File: config.mk
export PLATFORM = ihp-sg13g2
export DESIGN_NAME = toeplitz_p_extractor
export DESIGN_NICKNAME = d
export VERILOG_FILES = /design/src/rtl/toeplitz_p_extractor.sv
export SDC_FILE = /design/constraint.sdc
export NUM_CORES = 1
export LEC_CHECK = 0
export ABC_CLOCK_PERIOD_IN_PS = 12250
export BUFFER_PORTS_ARGS = -buffer_cell sg13g2_buf_2
export CAP_MARGIN = 20
export CORE_UTILIZATION = 55
export CTS_CLUSTER_DIAMETER = 200
export DETAILED_ROUTE_END_ITERATION = 6
export PLACE_DENSITY = 0.77
export SYNTH_ARGS = -nofsm -noshare
export SYNTH_HDL_FRONTEND = slang
export SYNTH_SLANG_ARGS = --single-unit
File: constraint.sdc
create_clock -name clk_i -period 12.25 [get_ports clk_i]
set_input_delay 0 -clock clk_i [delete_from_list [all_inputs] [get_ports clk_i]]
set_output_delay 0 -clock clk_i [all_outputs]
set_load 0.01 [all_outputs]
File: src/rtl/toeplitz_p_extractor.sv
// Streaming GF(2) Toeplitz extractor with a bit-serial output stage.
// Define TOEPLITZ_DEBUG_EN for a simulation-only trace of every result frame.

module toeplitz_p #(
  parameter int BS    = 64,
  parameter int N     = 256,
  parameter int L     = 128,
  parameter int WIDTH = 2,
  localparam int SW   = N + L - 1,
  parameter logic [SW-1:0] SEED = SW'({((SW + 1) / 2){2'b01}})
) (
  input  logic             clk,
  input  logic             reset,
  input  logic [WIDTH-1:0] data,
  output logic [L-1:0]     q,
  output logic             qstrobe
);

  localparam int WORDS = N / WIDTH;
  localparam int CW    = (WORDS > 1) ? $clog2(WORDS) : 1;

  logic [CW-1:0] cnt_q, cnt_d;
  logic [L-1:0]  acc_q, acc_d;
  logic [L-1:0]  q_q, q_d;
  logic [SW-1:0] gen_q, gen_d;
  logic          qstrobe_q, qstrobe_d;
  logic [L-1:0]  contrib_s;
  logic          last_s;

  // Result bit p (row L-1-p) sees column j through gen bit SW-1-p-w once gen is shifted by k*WIDTH.
  for (genvar b = 0; b < L / BS; b++) begin : g_lane
    logic [BS-1:0] lane_s;
    always_comb begin
      lane_s = '0;
      for (int w = 0; w < WIDTH; w++) begin
        for (int e = 0; e < BS; e++) begin
          lane_s[e] = lane_s[e] ^ (data[WIDTH-1-w] & gen_q[SW-1-(b*BS+e)-w]);
        end
      end
    end
    assign contrib_s[b*BS +: BS] = lane_s;
  end

  assign last_s = (cnt_q == CW'(WORDS - 1));

  always_comb begin
    cnt_d     = cnt_q;
    acc_d     = acc_q;
    gen_d     = gen_q;
    q_d       = q_q;
    qstrobe_d = 1'b0;
    if (last_s) begin
      cnt_d     = '0;
      acc_d     = '0;
      gen_d     = SEED;
      q_d       = acc_q ^ contrib_s;
      qstrobe_d = 1'b1;
    end else begin
      cnt_d     = cnt_q + CW'(1);
      acc_d     = acc_q ^ contrib_s;
      gen_d     = gen_q << WIDTH;
      q_d       = q_q;
      qstrobe_d = 1'b0;
    end
  end

  always_ff @(posedge clk or posedge reset) begin
    if (reset) begin
      cnt_q     <= '0;
      acc_q     <= '0;
      gen_q     <= SEED;
      q_q       <= '0;
      qstrobe_q <= 1'b0;
    end else begin
      cnt_q     <= cnt_d;
      acc_q     <= acc_d;
      gen_q     <= gen_d;
      q_q       <= q_d;
      qstrobe_q <= qstrobe_d;
    end
  end

  assign q       = q_q;
  assign qstrobe = qstrobe_q;

`ifdef TOEPLITZ_DEBUG_EN
`ifndef SYNTHESIS
  int unsigned frame_cnt_q;
  always_ff @(posedge clk or posedge reset) begin
    if (reset) begin
      frame_cnt_q <= 0;
    end else if (qstrobe_q) begin
      frame_cnt_q <= frame_cnt_q + 1;
      $display("%0t toeplitz frame %0d q=%b", $time, frame_cnt_q, q_q);
    end
  end
`endif
`else
  // trace disabled
`endif

endmodule

module serializer #(
  parameter int L = 128
) (
  input  logic         clk,
  input  logic         reset,
  input  logic [L-1:0] q,
  input  logic         qstrobe,
  output logic         qbit,
  output logic         qbiten
);

  localparam int RW = $clog2(L + 1);

  logic [L-1:0]  sh_q, sh_d;
  logic [RW-1:0] rem_q, rem_d;
  logic          qbit_q, qbit_d;
  logic          qbiten_q, qbiten_d;

  // A strobe always wins so that a new word restarts the burst immediately.
  always_comb begin
    sh_d     = sh_q;
    rem_d    = rem_q;
    qbit_d   = 1'b0;
    qbiten_d = 1'b0;
    if (qstrobe) begin
      qbit_d   = q[L-1];
      qbiten_d = 1'b1;
      sh_d     = q << 1;
      rem_d    = RW'(L - 1);
    end else if (rem_q != '0) begin
      qbit_d   = sh_q[L-1];
      qbiten_d = 1'b1;
      sh_d     = sh_q << 1;
      rem_d    = rem_q - RW'(1);
    end else begin
      qbit_d   = 1'b0;
      qbiten_d = 1'b0;
      sh_d     = sh_q;
      rem_d    = '0;
    end
  end

  always_ff @(posedge clk or posedge reset) begin
    if (reset) begin
      sh_q     <= '0;
      rem_q    <= '0;
      qbit_q   <= 1'b0;
      qbiten_q <= 1'b0;
    end else begin
      sh_q     <= sh_d;
      rem_q    <= rem_d;
      qbit_q   <= qbit_d;
      qbiten_q <= qbiten_d;
    end
  end

  assign qbit   = qbit_q;
  assign qbiten = qbiten_q;

endmodule

module toeplitz_p_extractor #(
  parameter int BS    = 64,
  parameter int N     = 256,
  parameter int L     = 128,
  parameter int WIDTH = 2,
  localparam int SW   = N + L - 1,
  parameter logic [SW-1:0] SEED = SW'({((SW + 1) / 2){2'b01}})
) (
  input  logic             clk_i,
  input  logic             rst_i,
  input  logic [WIDTH-1:0] data_i,
  output logic [L-1:0]     q_o,
  output logic             qstrobe_o,
  output logic             qbit_o,
  output logic             qbiten_o
);

  logic [L-1:0] q_s;
  logic         qstrobe_s;

  toeplitz_p #(
    .BS(BS), .N(N), .L(L), .WIDTH(WIDTH), .SEED(SEED)
  ) u_toeplitz (
    .clk(clk_i), .reset(rst_i), .data(data_i), .q(q_s), .qstrobe(qstrobe_s)
  );

  serializer #(
    .L(L)
  ) u_ser (
    .clk(clk_i), .reset(rst_i), .q(q_s), .qstrobe(qstrobe_s),
    .qbit(qbit_o), .qbiten(qbiten_o)
  );

  assign q_o       = q_s;
  assign qstrobe_o = qstrobe_s;

endmodule

==> summary.json, run 1 <==
{
  "pwr": {
    "ir_worst_vdd_uv": 2130,
    "post_route_total_power_mw": 4.97,
    "powerDensity_nw_per_um2": 97.0,
    "p_leak_nw": 2420
  },
  "detailed_routing": {
    "finalWirelength_um": 72300,
    "num_vias": 15800,
    "drt_first_pass_iters": 5,
    "postRouteAntennaNets": 0,
    "metal2_length_um": 39900,
    "dr.first_iter.drc_count": 778,
    "dr.max_layer_used": "Metal4",
    "metal3WireLength_um": 31000,
    "routedWlPerCell_um": 28.7,
    "routed_via_density": 6.27,
    "metal4RoutedLength_um": 1440,
    "drc": 0
  },
  "yosys": {
    "ys_seq_elements": 593,
    "yosysTopAreaCellShare_pct": 62.2,
    "synth_cells": 2138,
    "yosys_warnings": 1,
    "postSynthAreaPerCell_um2": 21.8,
    "syn-cell-area_um2": 46700,
    "yosys.area.top_type": "sg13g2_dfrbpq_1",
    "synth_top_flop_cell": "sg13g2_dfrbpq_1",
    "syn-num-nets": 2142,
    "yosysUniqueCellTypes": 26,
    "synthTopCellsByArea": "sg13g2_dfrbpq_1 62%, sg13g2_and2_1 6.2%, sg13g2_mux2_1 5.0%",
    "synth.yosys.seq_area_share_pct": 62.2
  },
  "setup_path": {
    "worst_setup_start_kind": "register",
    "reg2reg_from": "u_toeplitz.cnt_q[1]",
    "capturing_element_type_of_the_critical_path": "register",
    "arrival_ns": 2.67,
    "worstPathBufferInverterCount": 6,
    "r2r_end": "u_toeplitz.q[10]",
    "timing.critical_path.mode_cell": "sg13g2_buf_1",
    "worstPathRequired_ns": 12.45,
    "timing.reg2reg.worst_path_depth": 9,
    "worst_path_dominant_cell_family": "buffers and inverters",
    "crit_path_cell_trace": "and4_1, and4_1, buf_1, buf_1, buf_1, buf_1, buf_1, buf_1, mux2_1",
    "crit_cells": 9,
    "worst_path_max_delay_cell": "sg13g2_buf_1",
    "worst_path_max_stage_delay_ns": 0.27,
    "setup.worst_path.end": "u_toeplitz.q[10]",
    "crit_path_max_fanout": 8,
    "setup.reg_to_reg.worst_slack_ns": 9.78,
    "crit_start": "u_toeplitz.cnt_q[1]",
    "worstSetupPathType": "register to register"
  },
  "clock_network": {
    "cts_made_buffers": 92,
    "cts_max_path_buffers": 3,
    "tritoncts_clock_tree": "done",
    "cts-root-buf": "sg13g2_buf_16",
    "htreeDepth": 4,
    "post-cts-setup-buffers": 0,
    "clock_sinks": 593,
    "clk_latency_ns": 0.32,
    "clkTransAtPathRegs_ns": 0.02
  },
  "die": {
    "fp.coreArea_um2": 83600,
    "start_util_pct": 55.9,
    "io_pins": 135,
    "num_rows": 76,
    "die_height_um": 326,
    "n_tap_cell": 0,
    "die_footprint_um2": 107000,
    "die_x_um": 326
  },
  "timing": {
    "maxClockFrequency_mhz": 405,
    "number_of_hold_violations_in_the_final_report": 0,
    "setup_viol_count_final": 0,
    "timing.max_slew.rel_slack_pct": 67.6,
    "timing.clock.skew_ns": 0.00727,
    "totalNegativeSetupSlack_ns": 0,
    "worst-slew-pin-transition_ns": 0.812,
    "drv_fanout": 1,
    "fin_hold_ws_ns": 0.251,
    "timing.final.crit_period_ns": 2.47,
    "finalCritPeriodShare_pct": 20.2,
    "slew_viol_final": 0,
    "unrepaired_setup_endpoints_after_global_routing": "false"
  },
  "cells_and_area": {
    "layout_common_cells": "593 x sg13g2_dfrbpq_1, 320 x sg13g2_and2_1, 305 x sg13g2_buf_1",
    "ff_latch_area_um2": 29100,
    "antenna_cells": 0,
    "flow.area_growth_from_synthesis_pct": 9.72,
    "multi_input_comb_area_um2": 14200,
    "fin_nets": 2517,
    "fillers": 3863,
    "post-route-cell-area_um2": 51200,
    "drive_gt1_share_pct": 9.25,
    "layout_commonest_cell": "sg13g2_dfrbpq_1"
  },
  "hold_path": {
    "holdPathStages": 1,
    "timing.hold.worst.start": "u_toeplitz.gen_q[74]",
    "min_path_type": "register to register"
  },
  "global_routing": {
    "grt_pass1_vias": 16700,
    "grt_use_total_pct": 8.87,
    "antenna_found_initial": 0,
    "grt_max_degree": 17,
    "overflow": 0,
    "first_pass_grt_wire_length_um": 116000
  },
  "outcome": {
    "outcome": "complete, but fails checks",
    "violations": "max-fanout violations"
  },
  "job": {
    "max_cap_viol_count": 0
  },
  "place": {
    "place_congestion": 0.469,
    "place_hpwl_um": 52500,
    "dpl_cell_area_um2": 46700,
    "port_buffers": 134
  }
}
==> cells in the mapped netlist, types with 4 or more instances <==
cell type / number
sg13g2_buf_8: 12
sg13g2_buf_16: 44
sg13g2_nor2b_1: 127
sg13g2_and2_1: 320
sg13g2_buf_4: 35
sg13g2_nand2b_1: 129
sg13g2_inv_1: 4
sg13g2_mux2_1: 128
sg13g2_nand2_1: 131
sg13g2_xnor2_1: 133
sg13g2_dfrbpq_1: 593
sg13g2_buf_1: 18
sg13g2_o21ai_1: 133
sg13g2_nand3_1: 256
sg13g2_buf_2: 52
==> area by class of cell <==
cell class	count	share of cell area [%]
Sequential cell	593	56.7
Multi-Input combinational cell	1379	27.7
Clock buffer	98	8.68
Timing Repair Buffer	442	6.79
Inverter	5	0.0779
Clock inverter	1	0.0106
==> metal layers <==
metal	vias up	global-route usage, %
Metal1	8246	-
Metal2	7300	22.5
Metal3	239	13.6
Metal4	0	0.231
Metal5	-	0
==> worst min-delay path by stage <==
stage	endpoint	slack (ns)
finish	u_toeplitz.gen_q[76]	0.25
global route	u_toeplitz.gen_q[34]	0.25
floorplan	qbit_o	0.17
CTS	u_toeplitz.gen_q[34]	0.25
global placement	u_toeplitz.gen_q[228]	0.25
detailed placement	u_toeplitz.gen_q[76]	0.25
==> what timing repair did <==
item | 4_1_cts | 5_1_grt
resized for setup | 0 | 0
hold endpoints to repair | 8 | 0
hold buffers | 3 | 0
==> worst register-to-register path, stage by stage, from the launching register on <==
cell	delay, ns
sg13g2_dfrbpq_1	0.22
sg13g2_and4_1	0.22
sg13g2_and4_1	0.26
sg13g2_buf_1	0.27
sg13g2_buf_1	0.22
sg13g2_buf_1	0.24
sg13g2_buf_1	0.21
sg13g2_buf_1	0.24
sg13g2_buf_1	0.25
sg13g2_mux2_1	0.21
==> power by group <==
group          internal (mW)  switching (mW)
Clock                   1.16           0.565
Sequential              2.88          0.0565
Combinational          0.162           0.137
Total                   4.21           0.758
==> stage by stage <==
stage          worst slack [ns]  std cells  utilization, %
2_1_floorplan              2.09       2138               -
3_3_place_gp               9.81       2416            55.9
3_5_place_dp               9.77       2416            55.9
4_1_cts                    9.76       2518            61.3
5_1_grt                    9.60       2518            61.3
6_report                   9.78       2518            61.3
==> flip-flops by register name, indices dropped and copies added (netlist names) <==
name / count
u_toeplitz.gen_q: 192
u_toeplitz.acc_q: 128
u_toeplitz.q: 128
u_ser.sh_q: 127
u_ser.rem_q: 8
u_toeplitz.cnt_q: 7
u_ser.qbit: 1
u_ser.qbiten: 1
u_toeplitz.qstrobe: 1
==> kinds of logic (layout without fill, tap and decap cells) <==
group,after synthesis,after routing,share of synthesized area (%)
and+or+nand+nor,979,979,18.6
DFF,593,593,62.2
buffers and inverters,166,546,7.34
AOI/OAI and AO/OA,136,136,2.66
xor gates and xnor gates,136,136,4.23
muxes,128,128,4.97
Power figures use the tool's default switching activity.
==> run 2: changes to the inputs <==
ABC_CLOCK_PERIOD_IN_PS = 2550   (was 12250)
clock period = 2.55 ns   (was 12.25 ns; I/O delays follow)
==> run 2 against run 1 <==
The run still ends with max-fanout violations unresolved. First-iteration DRC count fell by 12%. Critical path type unchanged. Total power rose to 4.8 times the previous value. Maximum frequency rose by 30%. Clock-buffer cell count did not move. Register-to-register slack got worse by 9.1 ns. Critical endpoint is now u_toeplitz.q[9]. Critical path depth fell by 3. Die area did not move. Highest routed layer unchanged. Non-clock buffer count rose by 19. Sequential share of layout area fell by 0.22 points.
==> summary.json, run 2 (synthesis results as in run 1) <==
{
  "timing": {
    "setup_viol_count_final": {"value": 0, "change": "unchanged"},
    "number_of_hold_violations_in_the_final_report": {"value": 0, "change": "unchanged"},
    "drv_fanout": {"value": 1, "change": "unchanged"},
    "timing.max_slew.rel_slack": {"value": 74.8, "unit": "%", "change": "+7.2 points"},
    "totalNegativeSetupSlack": {"value": 0, "unit": "ns", "change": "unchanged"},
    "timing.clock.skew": {"value": 0.00731, "unit": "ns", "change": "+0.0000365 ns"},
    "worst-slew-pin-transition": {"value": 0.632, "unit": "ns", "change": "-0.180 ns"},
    "finalCritPeriodShare": {"value": 74.3, "unit": "%", "change": "+54 points"},
    "maxClockFrequency": {"value": 528, "unit": "MHz", "change": "+30%"},
    "unrepaired_setup_endpoints_after_global_routing": "false",
    "slew_viol_final": {"value": 0, "change": "unchanged"},
    "timing.final.crit_period": {"value": 1.89, "unit": "ns", "change": "-0.577 ns"}
  },
  "hold_path": {
    "min_path_type": "input pin to register",
    "holdPathStages": {"value": 4, "change": "+3"},
    "min_delay_worst_endpoint": "u_toeplitz.acc_q[78]",
    "timing.hold.worst.start": "data_i[1]"
  },
  "global_routing": {
    "first_pass_grt_wire_length": {"value": 118000, "unit": "µm", "change": "+1.4%"},
    "grt_pass1_vias": {"value": 16900, "change": "+1.3%"},
    "overflow": {"value": 0, "change": "unchanged"},
    "grt_max_degree": {"value": 17, "change": "unchanged"},
    "antenna_found_initial": {"value": 0, "change": "unchanged"},
    "grt_use_total": {"value": 9.02, "unit": "%", "change": "+0.16 points"}
  },
  "clock_network": {
    "clock_sinks": {"value": 593, "change": "unchanged"},
    "clk_latency": {"value": 0.32, "unit": "ns", "change": "about the same"},
    "cts_max_path_buffers": {"value": 3, "change": "unchanged"},
    "cts_hold_buffers": {"value": 1, "change": "-2"},
    "cts_made_buffers": {"value": 92, "change": "unchanged"},
    "cts_resized": {"value": 0, "change": "unchanged"},
    "htreeDepth": {"value": 4, "change": "unchanged"},
    "post-cts-setup-buffers": {"value": 0, "change": "unchanged"},
    "clkTransAtPathRegs": {"value": 0.02, "unit": "ns", "change": "about the same"},
    "tritoncts_clock_tree": "done",
    "cts-root-buf": "sg13g2_buf_16"
  },
  "die": {
    "num_rows": {"value": 76, "change": "unchanged"},
    "start_util": {"value": 55.9, "unit": "%", "change": "unchanged"},
    "die_height": {"value": 326, "unit": "µm", "change": "unchanged"},
    "n_tap_cell": {"value": 0, "change": "unchanged"},
    "fp.coreArea": {"value": 83600, "unit": "µm²", "change": "unchanged"},
    "io_pins": {"value": 135, "change": "unchanged"},
    "die_x": {"value": 326, "unit": "µm", "change": "unchanged"},
    "die_footprint": {"value": 107000, "unit": "µm²", "change": "unchanged"}
  },
  "setup_path": {
    "worstSetupPathType": "register to register",
    "capturing_element_type_of_the_critical_path": "register",
    "setup.reg_to_reg.worst_slack": {"value": 0.66, "unit": "ns", "change": "-9.12 ns"},
    "r2r_end": "u_toeplitz.q[9]",
    "timing.reg2reg.worst_path_depth": {"value": 6, "change": "-3"},
    "worstPathRequired": {"value": 2.75, "unit": "ns", "change": "-9.70 ns"},
    "reg2reg_from": "u_toeplitz.cnt_q[0]",
    "worst_setup_start_kind": "register",
    "arrival": {"value": 2.09, "unit": "ns", "change": "-0.58 ns"},
    "crit_path_max_fanout": {"value": 8, "change": "unchanged"}
  },
  "cells_and_area": {
    "antenna_cells": {"value": 0, "change": "unchanged"},
    "post-route-cell-area": {"value": 51400, "unit": "µm²", "change": "+0.40%"},
    "layout_common_cells": "593 x sg13g2_dfrbpq_1, 320 x sg13g2_and2_1, 305 x sg13g2_buf_1",
    "drive_gt1_share": {"value": 10.1, "unit": "%", "change": "+0.80 points"},
    "largest_register_ffs": {"value": 192, "change": "unchanged"},
    "regMostFlops": "u_toeplitz.gen_q",
    "layout_commonest_cell": "sg13g2_dfrbpq_1",
    "fin_nets": {"value": 2536, "change": "+0.75%"},
    "flow.area_growth_from_synthesis_pct": 10.2
  },
  "detailed_routing": {
    "routedWlPerCell": {"value": 29.0, "unit": "µm", "change": "+1.1%"},
    "routed_via_density": {"value": 6.26, "change": "about the same"},
    "metal4RoutedLength": {"value": 1220, "unit": "µm", "change": "-15%"},
    "postRouteAntennaNets": {"value": 0, "change": "unchanged"},
    "drt_first_pass_iters": {"value": 5, "change": "unchanged"},
    "finalWirelength": {"value": 73600, "unit": "µm", "change": "+1.8%"},
    "dr.first_iter.drc_count": {"value": 681, "change": "-12%"},
    "metal3WireLength": {"value": 31300, "unit": "µm", "change": "+1.0%"},
    "metal2_length": {"value": 41100, "unit": "µm", "change": "+3.0%"},
    "num_vias": {"value": 15900, "change": "+0.67%"},
    "drc": {"value": 0, "change": "unchanged"}
  },
  "place": {
    "port_buffers": {"value": 134, "change": "unchanged"},
    "dpl_cell_area": {"value": 47000, "unit": "µm²", "change": "+0.50%"},
    "place_hpwl": {"value": 53800, "unit": "µm", "change": "+2.5%"},
    "place_congestion": {"value": 0.472, "change": "+0.55%"}
  },
  "pwr": {
    "post_route_total_power": {"value": 23.8, "unit": "mW", "change": "+380%"},
    "ir_worst_vdd": {"value": 6720, "unit": "µV", "change": "+220%"},
    "powerDensity": {"value": 464, "unit": "nW/µm²", "change": "+380%"},
    "p_leak": {"value": 2410, "unit": "nW", "change": "-0.73%"}
  },
  "outcome": {
    "outcome": "complete, but fails checks",
    "violations": "max-fanout violations"
  },
  "job": {
    "max_cap_viol_count": {"value": 0, "change": "unchanged"}
  }
}
[run 2: worst max path at each step]
stage	startpoint	to	slack [ns]	cells after the start
CTS	u_toeplitz.cnt_q[0]	u_toeplitz.q[9]	0.65	6
floorplan	rst_i	u_ser.qbit	1.05	1
finish	u_toeplitz.cnt_q[0]	u_toeplitz.q[9]	0.66	6
global route	u_toeplitz.cnt_q[2]	u_toeplitz.q[9]	0.50	6
global placement	u_toeplitz.cnt_q[1]	u_toeplitz.q[5]	0.71	6
detailed placement	u_toeplitz.cnt_q[0]	u_toeplitz.q[4]	0.63	6
[run 2: metal layers]
| layer | share of wire (%) | track usage, % |
|---|---|---|
| Metal2 | 56 | 23.3 |
| Metal3 | 42 | 13.6 |
| Metal5 | 0 | 0 |
| Metal4 | 1.7 | 0.128 |
[run 2: through the flow]
stage,cells,setup WS (ns),util (%),hold WS [ns]
floorplan,2138,1.05,-,0.167
global placement,2437,0.711,56.2,0.241
detailed placement,2437,0.626,56.2,0.243
CTS,2537,0.650,61.6,0.0265
finish,2537,0.657,61.6,0.0850
global route,2537,0.505,61.6,0.0362
[run 2: area by class of cell]
type                       count  area [µm²]
fill                        3901       32100
multi-input combinational   1379       14200
timing repair buffer         461        3670
clock inverter                 1        5.44
inverter                       5        52.6
clock buffer                  98        4450
sequential                   593       29100
[run 2: worst max-delay path, stage by stage, from the launching register on]
cell,delay [ns]
sg13g2_dfrbpq_1,0.22
sg13g2_and4_1,0.22
sg13g2_and4_1,0.38
sg13g2_buf_2,0.20
sg13g2_buf_1,0.25
sg13g2_buf_1,0.28
sg13g2_mux2_1,0.22
[run 2: power by group]
part,switching (mW),internal [mW],total (mW)
Combinational,0.673,0.781,1.45
Clock,2.69,5.58,8.26
Sequential,0.268,13.9,14.1
Total,3.63,20.2,23.8
==> run 3: changes to the inputs <==
ABC_CLOCK_PERIOD_IN_PS = 1500   (was 2550)
CORE_UTILIZATION = 54   (was 55)
PLACE_DENSITY = 0.79   (was 0.77)
clock period = 1.5 ns   (was 2.55 ns; I/O delays follow)
==> run 3 against run 2 <==
The run still ends with max-fanout violations unresolved. Combinational power up 75%. Hold slack worse by 0.010 ns. Clock-buffer cell count unchanged. Total power up 70%. First-iteration DRC count up 36%. Critical path depth up 2. Highest routed layer unchanged.
==> summary.json, run 3 (synthesis results as in run 1) <==
{
  "outcome": {
    "outcome": "complete, but fails checks",
    "violations": "max-fanout violations"
  },
  "cells_and_area": {
    "post-route-cell-area": {"value": 52200, "unit": "µm²", "change": "+1.5%"},
    "final_core_util": {"value": 61.1, "unit": "%", "change": "-0.47 points"},
    "antenna_cells": {"value": 0, "change": "unchanged"},
    "finish.cell_count_without_fillers": {"value": 2583, "change": "+1.8%"},
    "regMostFlops": "u_toeplitz.gen_q",
    "flow.area_growth_from_synthesis_pct": 11.9,
    "drive_gt1_share": {"value": 12.6, "unit": "%", "change": "+2.6 points"},
    "largest_register_ffs": {"value": 192, "change": "unchanged"},
    "layout_commonest_cell": "sg13g2_dfrbpq_1",
    "fin_nets": {"value": 2582, "change": "+1.8%"},
    "layout_common_cells": "593 x sg13g2_dfrbpq_1, 320 x sg13g2_and2_1, 281 x sg13g2_buf_1"
  },
  "die": {
    "die_x": {"value": 329, "unit": "µm", "change": "+0.82%"},
    "fp.coreArea": {"value": 85500, "unit": "µm²", "change": "+2.3%"},
    "start_util": {"value": 54.6, "unit": "%", "change": "-1.3 points"},
    "io_pins": {"value": 135, "change": "unchanged"},
    "n_tap_cell": {"value": 0, "change": "unchanged"},
    "num_rows": {"value": 77, "change": "+1.3%"},
    "die_footprint": {"value": 108000, "unit": "µm²", "change": "+1.7%"},
    "die_height": {"value": 329, "unit": "µm", "change": "+0.82%"}
  },
  "place": {
    "dpl.cell_count": {"value": 2483, "change": "+1.9%"},
    "port_buffers": {"value": 134, "change": "unchanged"},
    "place_hpwl": {"value": 55000, "unit": "µm", "change": "+2.1%"},
    "detailedPlace.worstSlack": {"value": 0.0493, "unit": "ns", "change": "-0.577 ns"},
    "place_congestion": {"value": 0.475, "change": "+0.66%"},
    "dpl_cell_area": {"value": 47700, "unit": "µm²", "change": "+1.7%"}
  },
  "timing": {
    "worst-slew-pin-transition": {"value": 0.244, "unit": "ns", "change": "-0.388 ns"},
    "fin_hold_ws": {"value": 0.0749, "unit": "ns", "change": "-0.0101 ns"},
    "totalNegativeSetupSlack": {"value": 0, "unit": "ns", "change": "unchanged"},
    "timing.max_slew.rel_slack": {"value": 90.3, "unit": "%", "change": "+15 points"},
    "maxClockFrequency": {"value": 719, "unit": "MHz", "change": "+36%"},
    "finalCritPeriodShare": {"value": 92.7, "unit": "%", "change": "+18 points"},
    "postLayoutSetupSlackWorst": {"value": 0.110, "unit": "ns", "change": "-0.546 ns"},
    "timing.final.crit_period": {"value": 1.39, "unit": "ns", "change": "-0.504 ns"},
    "drv_fanout": {"value": 1, "change": "unchanged"},
    "slew_viol_final": {"value": 0, "change": "unchanged"},
    "setup_viol_count_final": {"value": 0, "change": "unchanged"},
    "unrepaired_setup_endpoints_after_global_routing": "false",
    "number_of_hold_violations_in_the_final_report": {"value": 0, "change": "unchanged"},
    "timing.clock.skew": {"value": 0.00691, "unit": "ns", "change": "-0.000402 ns"}
  },
  "global_routing": {
    "first_pass_grt_wire_length": {"value": 119000, "unit": "µm", "change": "+0.83%"},
    "grt_max_degree": {"value": 17, "change": "unchanged"},
    "grt_use_total": {"value": 9.01, "unit": "%", "change": "-0.0099 points"},
    "grt_pass1_vias": {"value": 17000, "change": "+0.37%"},
    "antenna_found_initial": {"value": 0, "change": "unchanged"},
    "overflow": {"value": 0, "change": "unchanged"}
  },
  "job": {
    "max_cap_viol_count": {"value": 0, "change": "unchanged"}
  },
  "setup_path": {
    "crit_path_cell_trace": "and4_1, and4_1, buf_8, inv_8, buf_8, buf_1, buf_1, and2_1",
    "worst_setup_start_kind": "register",
    "capturing_element_type_of_the_critical_path": "register",
    "crit_path_max_fanout": {"value": 8, "change": "unchanged"},
    "worst_path_max_delay_cell": "sg13g2_dfrbpq_1",
    "worstPathRequired": {"value": 1.70, "unit": "ns", "change": "-1.05 ns"},
    "worstPathBufferInverterCount": {"value": 5, "change": "+2"},
    "worstSetupPathType": "register to register",
    "worst_path_dominant_cell_family": "simple AND/OR/NAND/NOR gates",
    "arrival": {"value": 1.59, "unit": "ns", "change": "-0.50 ns"},
    "worst_path_max_stage_delay": {"value": 0.22, "unit": "ns", "change": "-0.16 ns"}
  },
  "detailed_routing": {
    "drc": {"value": 0, "change": "unchanged"},
    "drt_first_pass_iters": {"value": 4, "change": "-1"},
    "routedWlPerCell": {"value": 29.0, "unit": "µm", "change": "-0.10%"},
    "finalWirelength": {"value": 74900, "unit": "µm", "change": "+1.7%"},
    "num_vias": {"value": 16300, "change": "+2.3%"},
    "dr.first_iter.drc_count": {"value": 928, "change": "+36%"},
    "postRouteAntennaNets": {"value": 0, "change": "unchanged"},
    "routed_via_density": {"value": 6.29, "change": "+0.49%"}
  },
  "hold_path": {
    "min_path_type": "input pin to register"
  },
  "clock_network": {
    "post-cts-setup-buffers": {"value": 0, "change": "unchanged"},
    "clock_sinks": {"value": 593, "change": "unchanged"},
    "htreeDepth": {"value": 4, "change": "unchanged"},
    "clk_latency": {"value": 0.32, "unit": "ns", "change": "about the same"},
    "clkTransAtPathRegs": {"value": 0.02, "unit": "ns", "change": "about the same"},
    "cts_made_buffers": {"value": 92, "change": "unchanged"},
    "cts-root-buf": "sg13g2_buf_16",
    "tritoncts_clock_tree": "done",
    "cts_max_path_buffers": {"value": 3, "change": "unchanged"}
  },
  "pwr": {
    "ir_worst_vdd": {"value": 16300, "unit": "µV", "change": "+140%"},
    "powerDensity": {"value": 777, "unit": "nW/µm²", "change": "+68%"},
    "p_leak": {"value": 2510, "unit": "nW", "change": "+4.2%"},
    "post_route_total_power": {"value": 40.6, "unit": "mW", "change": "+70%"}
  }
}
-- run 3: power breakdown --
| part | total (mW) | internal [mW] | switching (mW) |
|---|---|---|---|
| Combinational | 2.54 | 1.35 | 1.19 |
| Clock | 14.0 | 9.48 | 4.56 |
| Sequential | 24.0 | 23.6 | 0.463 |
| Total | 40.6 | 34.4 | 6.22 |
-- run 3: layout make-up --
type / count / area (µm²)
multi-input combinational: 1379 / 14200
fill: 3934 / 33300
sequential: 593 / 29100
timing repair buffer: 507 / 4430
clock inverter: 1 / 5.44
inverter: 5 / 68.9
clock buffer: 98 / 4450
-- run 3: what timing repair did --
item / CTS / global route
setup endpoints to repair: 0 / 36
resized for setup: 0 / 1
hold buffers: 1 / 0
endpoints found under the hold margin: 5 / 0
-- run 3: worst reg2reg max path, stage delays in order, from the launching register on --
cell and delay [ns]:
sg13g2_dfrbpq_1 0.22, sg13g2_and4_1 0.21, sg13g2_and4_1 0.22, sg13g2_buf_8 0.11
sg13g2_inv_8 0.04, sg13g2_buf_8 0.09, sg13g2_buf_1 0.13, sg13g2_buf_1 0.15
sg13g2_and2_1 0.11
-- run 3: worst paths after layout --
check / start / endpoint / slack (ns) / cells after the start
min in group asynchronous: rst_i / u_toeplitz.gen_q[26] / 0.32 / 3
min reg2reg: u_toeplitz.gen_q[174] / u_toeplitz.gen_q[176] / 0.25 / 1
max: u_toeplitz.cnt_q[0] / u_toeplitz.gen_q[62] / 0.11 / 8
max reg2reg: u_toeplitz.cnt_q[0] / u_toeplitz.gen_q[62] / 0.11 / 8
min: data_i[1] / u_toeplitz.acc_q[88] / 0.07 / 4
max in group asynchronous: rst_i / u_ser.sh_q[17] / 0.52 / 6
-- run 3: metal layers --
metal,vias to the layer above,track usage (%),share of wire (%),wire length (µm)
Metal5,-,0,0,0
Metal1,8392,-,-,-
Metal4,0,0.333,2.9,2150
Metal3,353,13.8,42,31600
Metal2,7514,22.8,55,41100
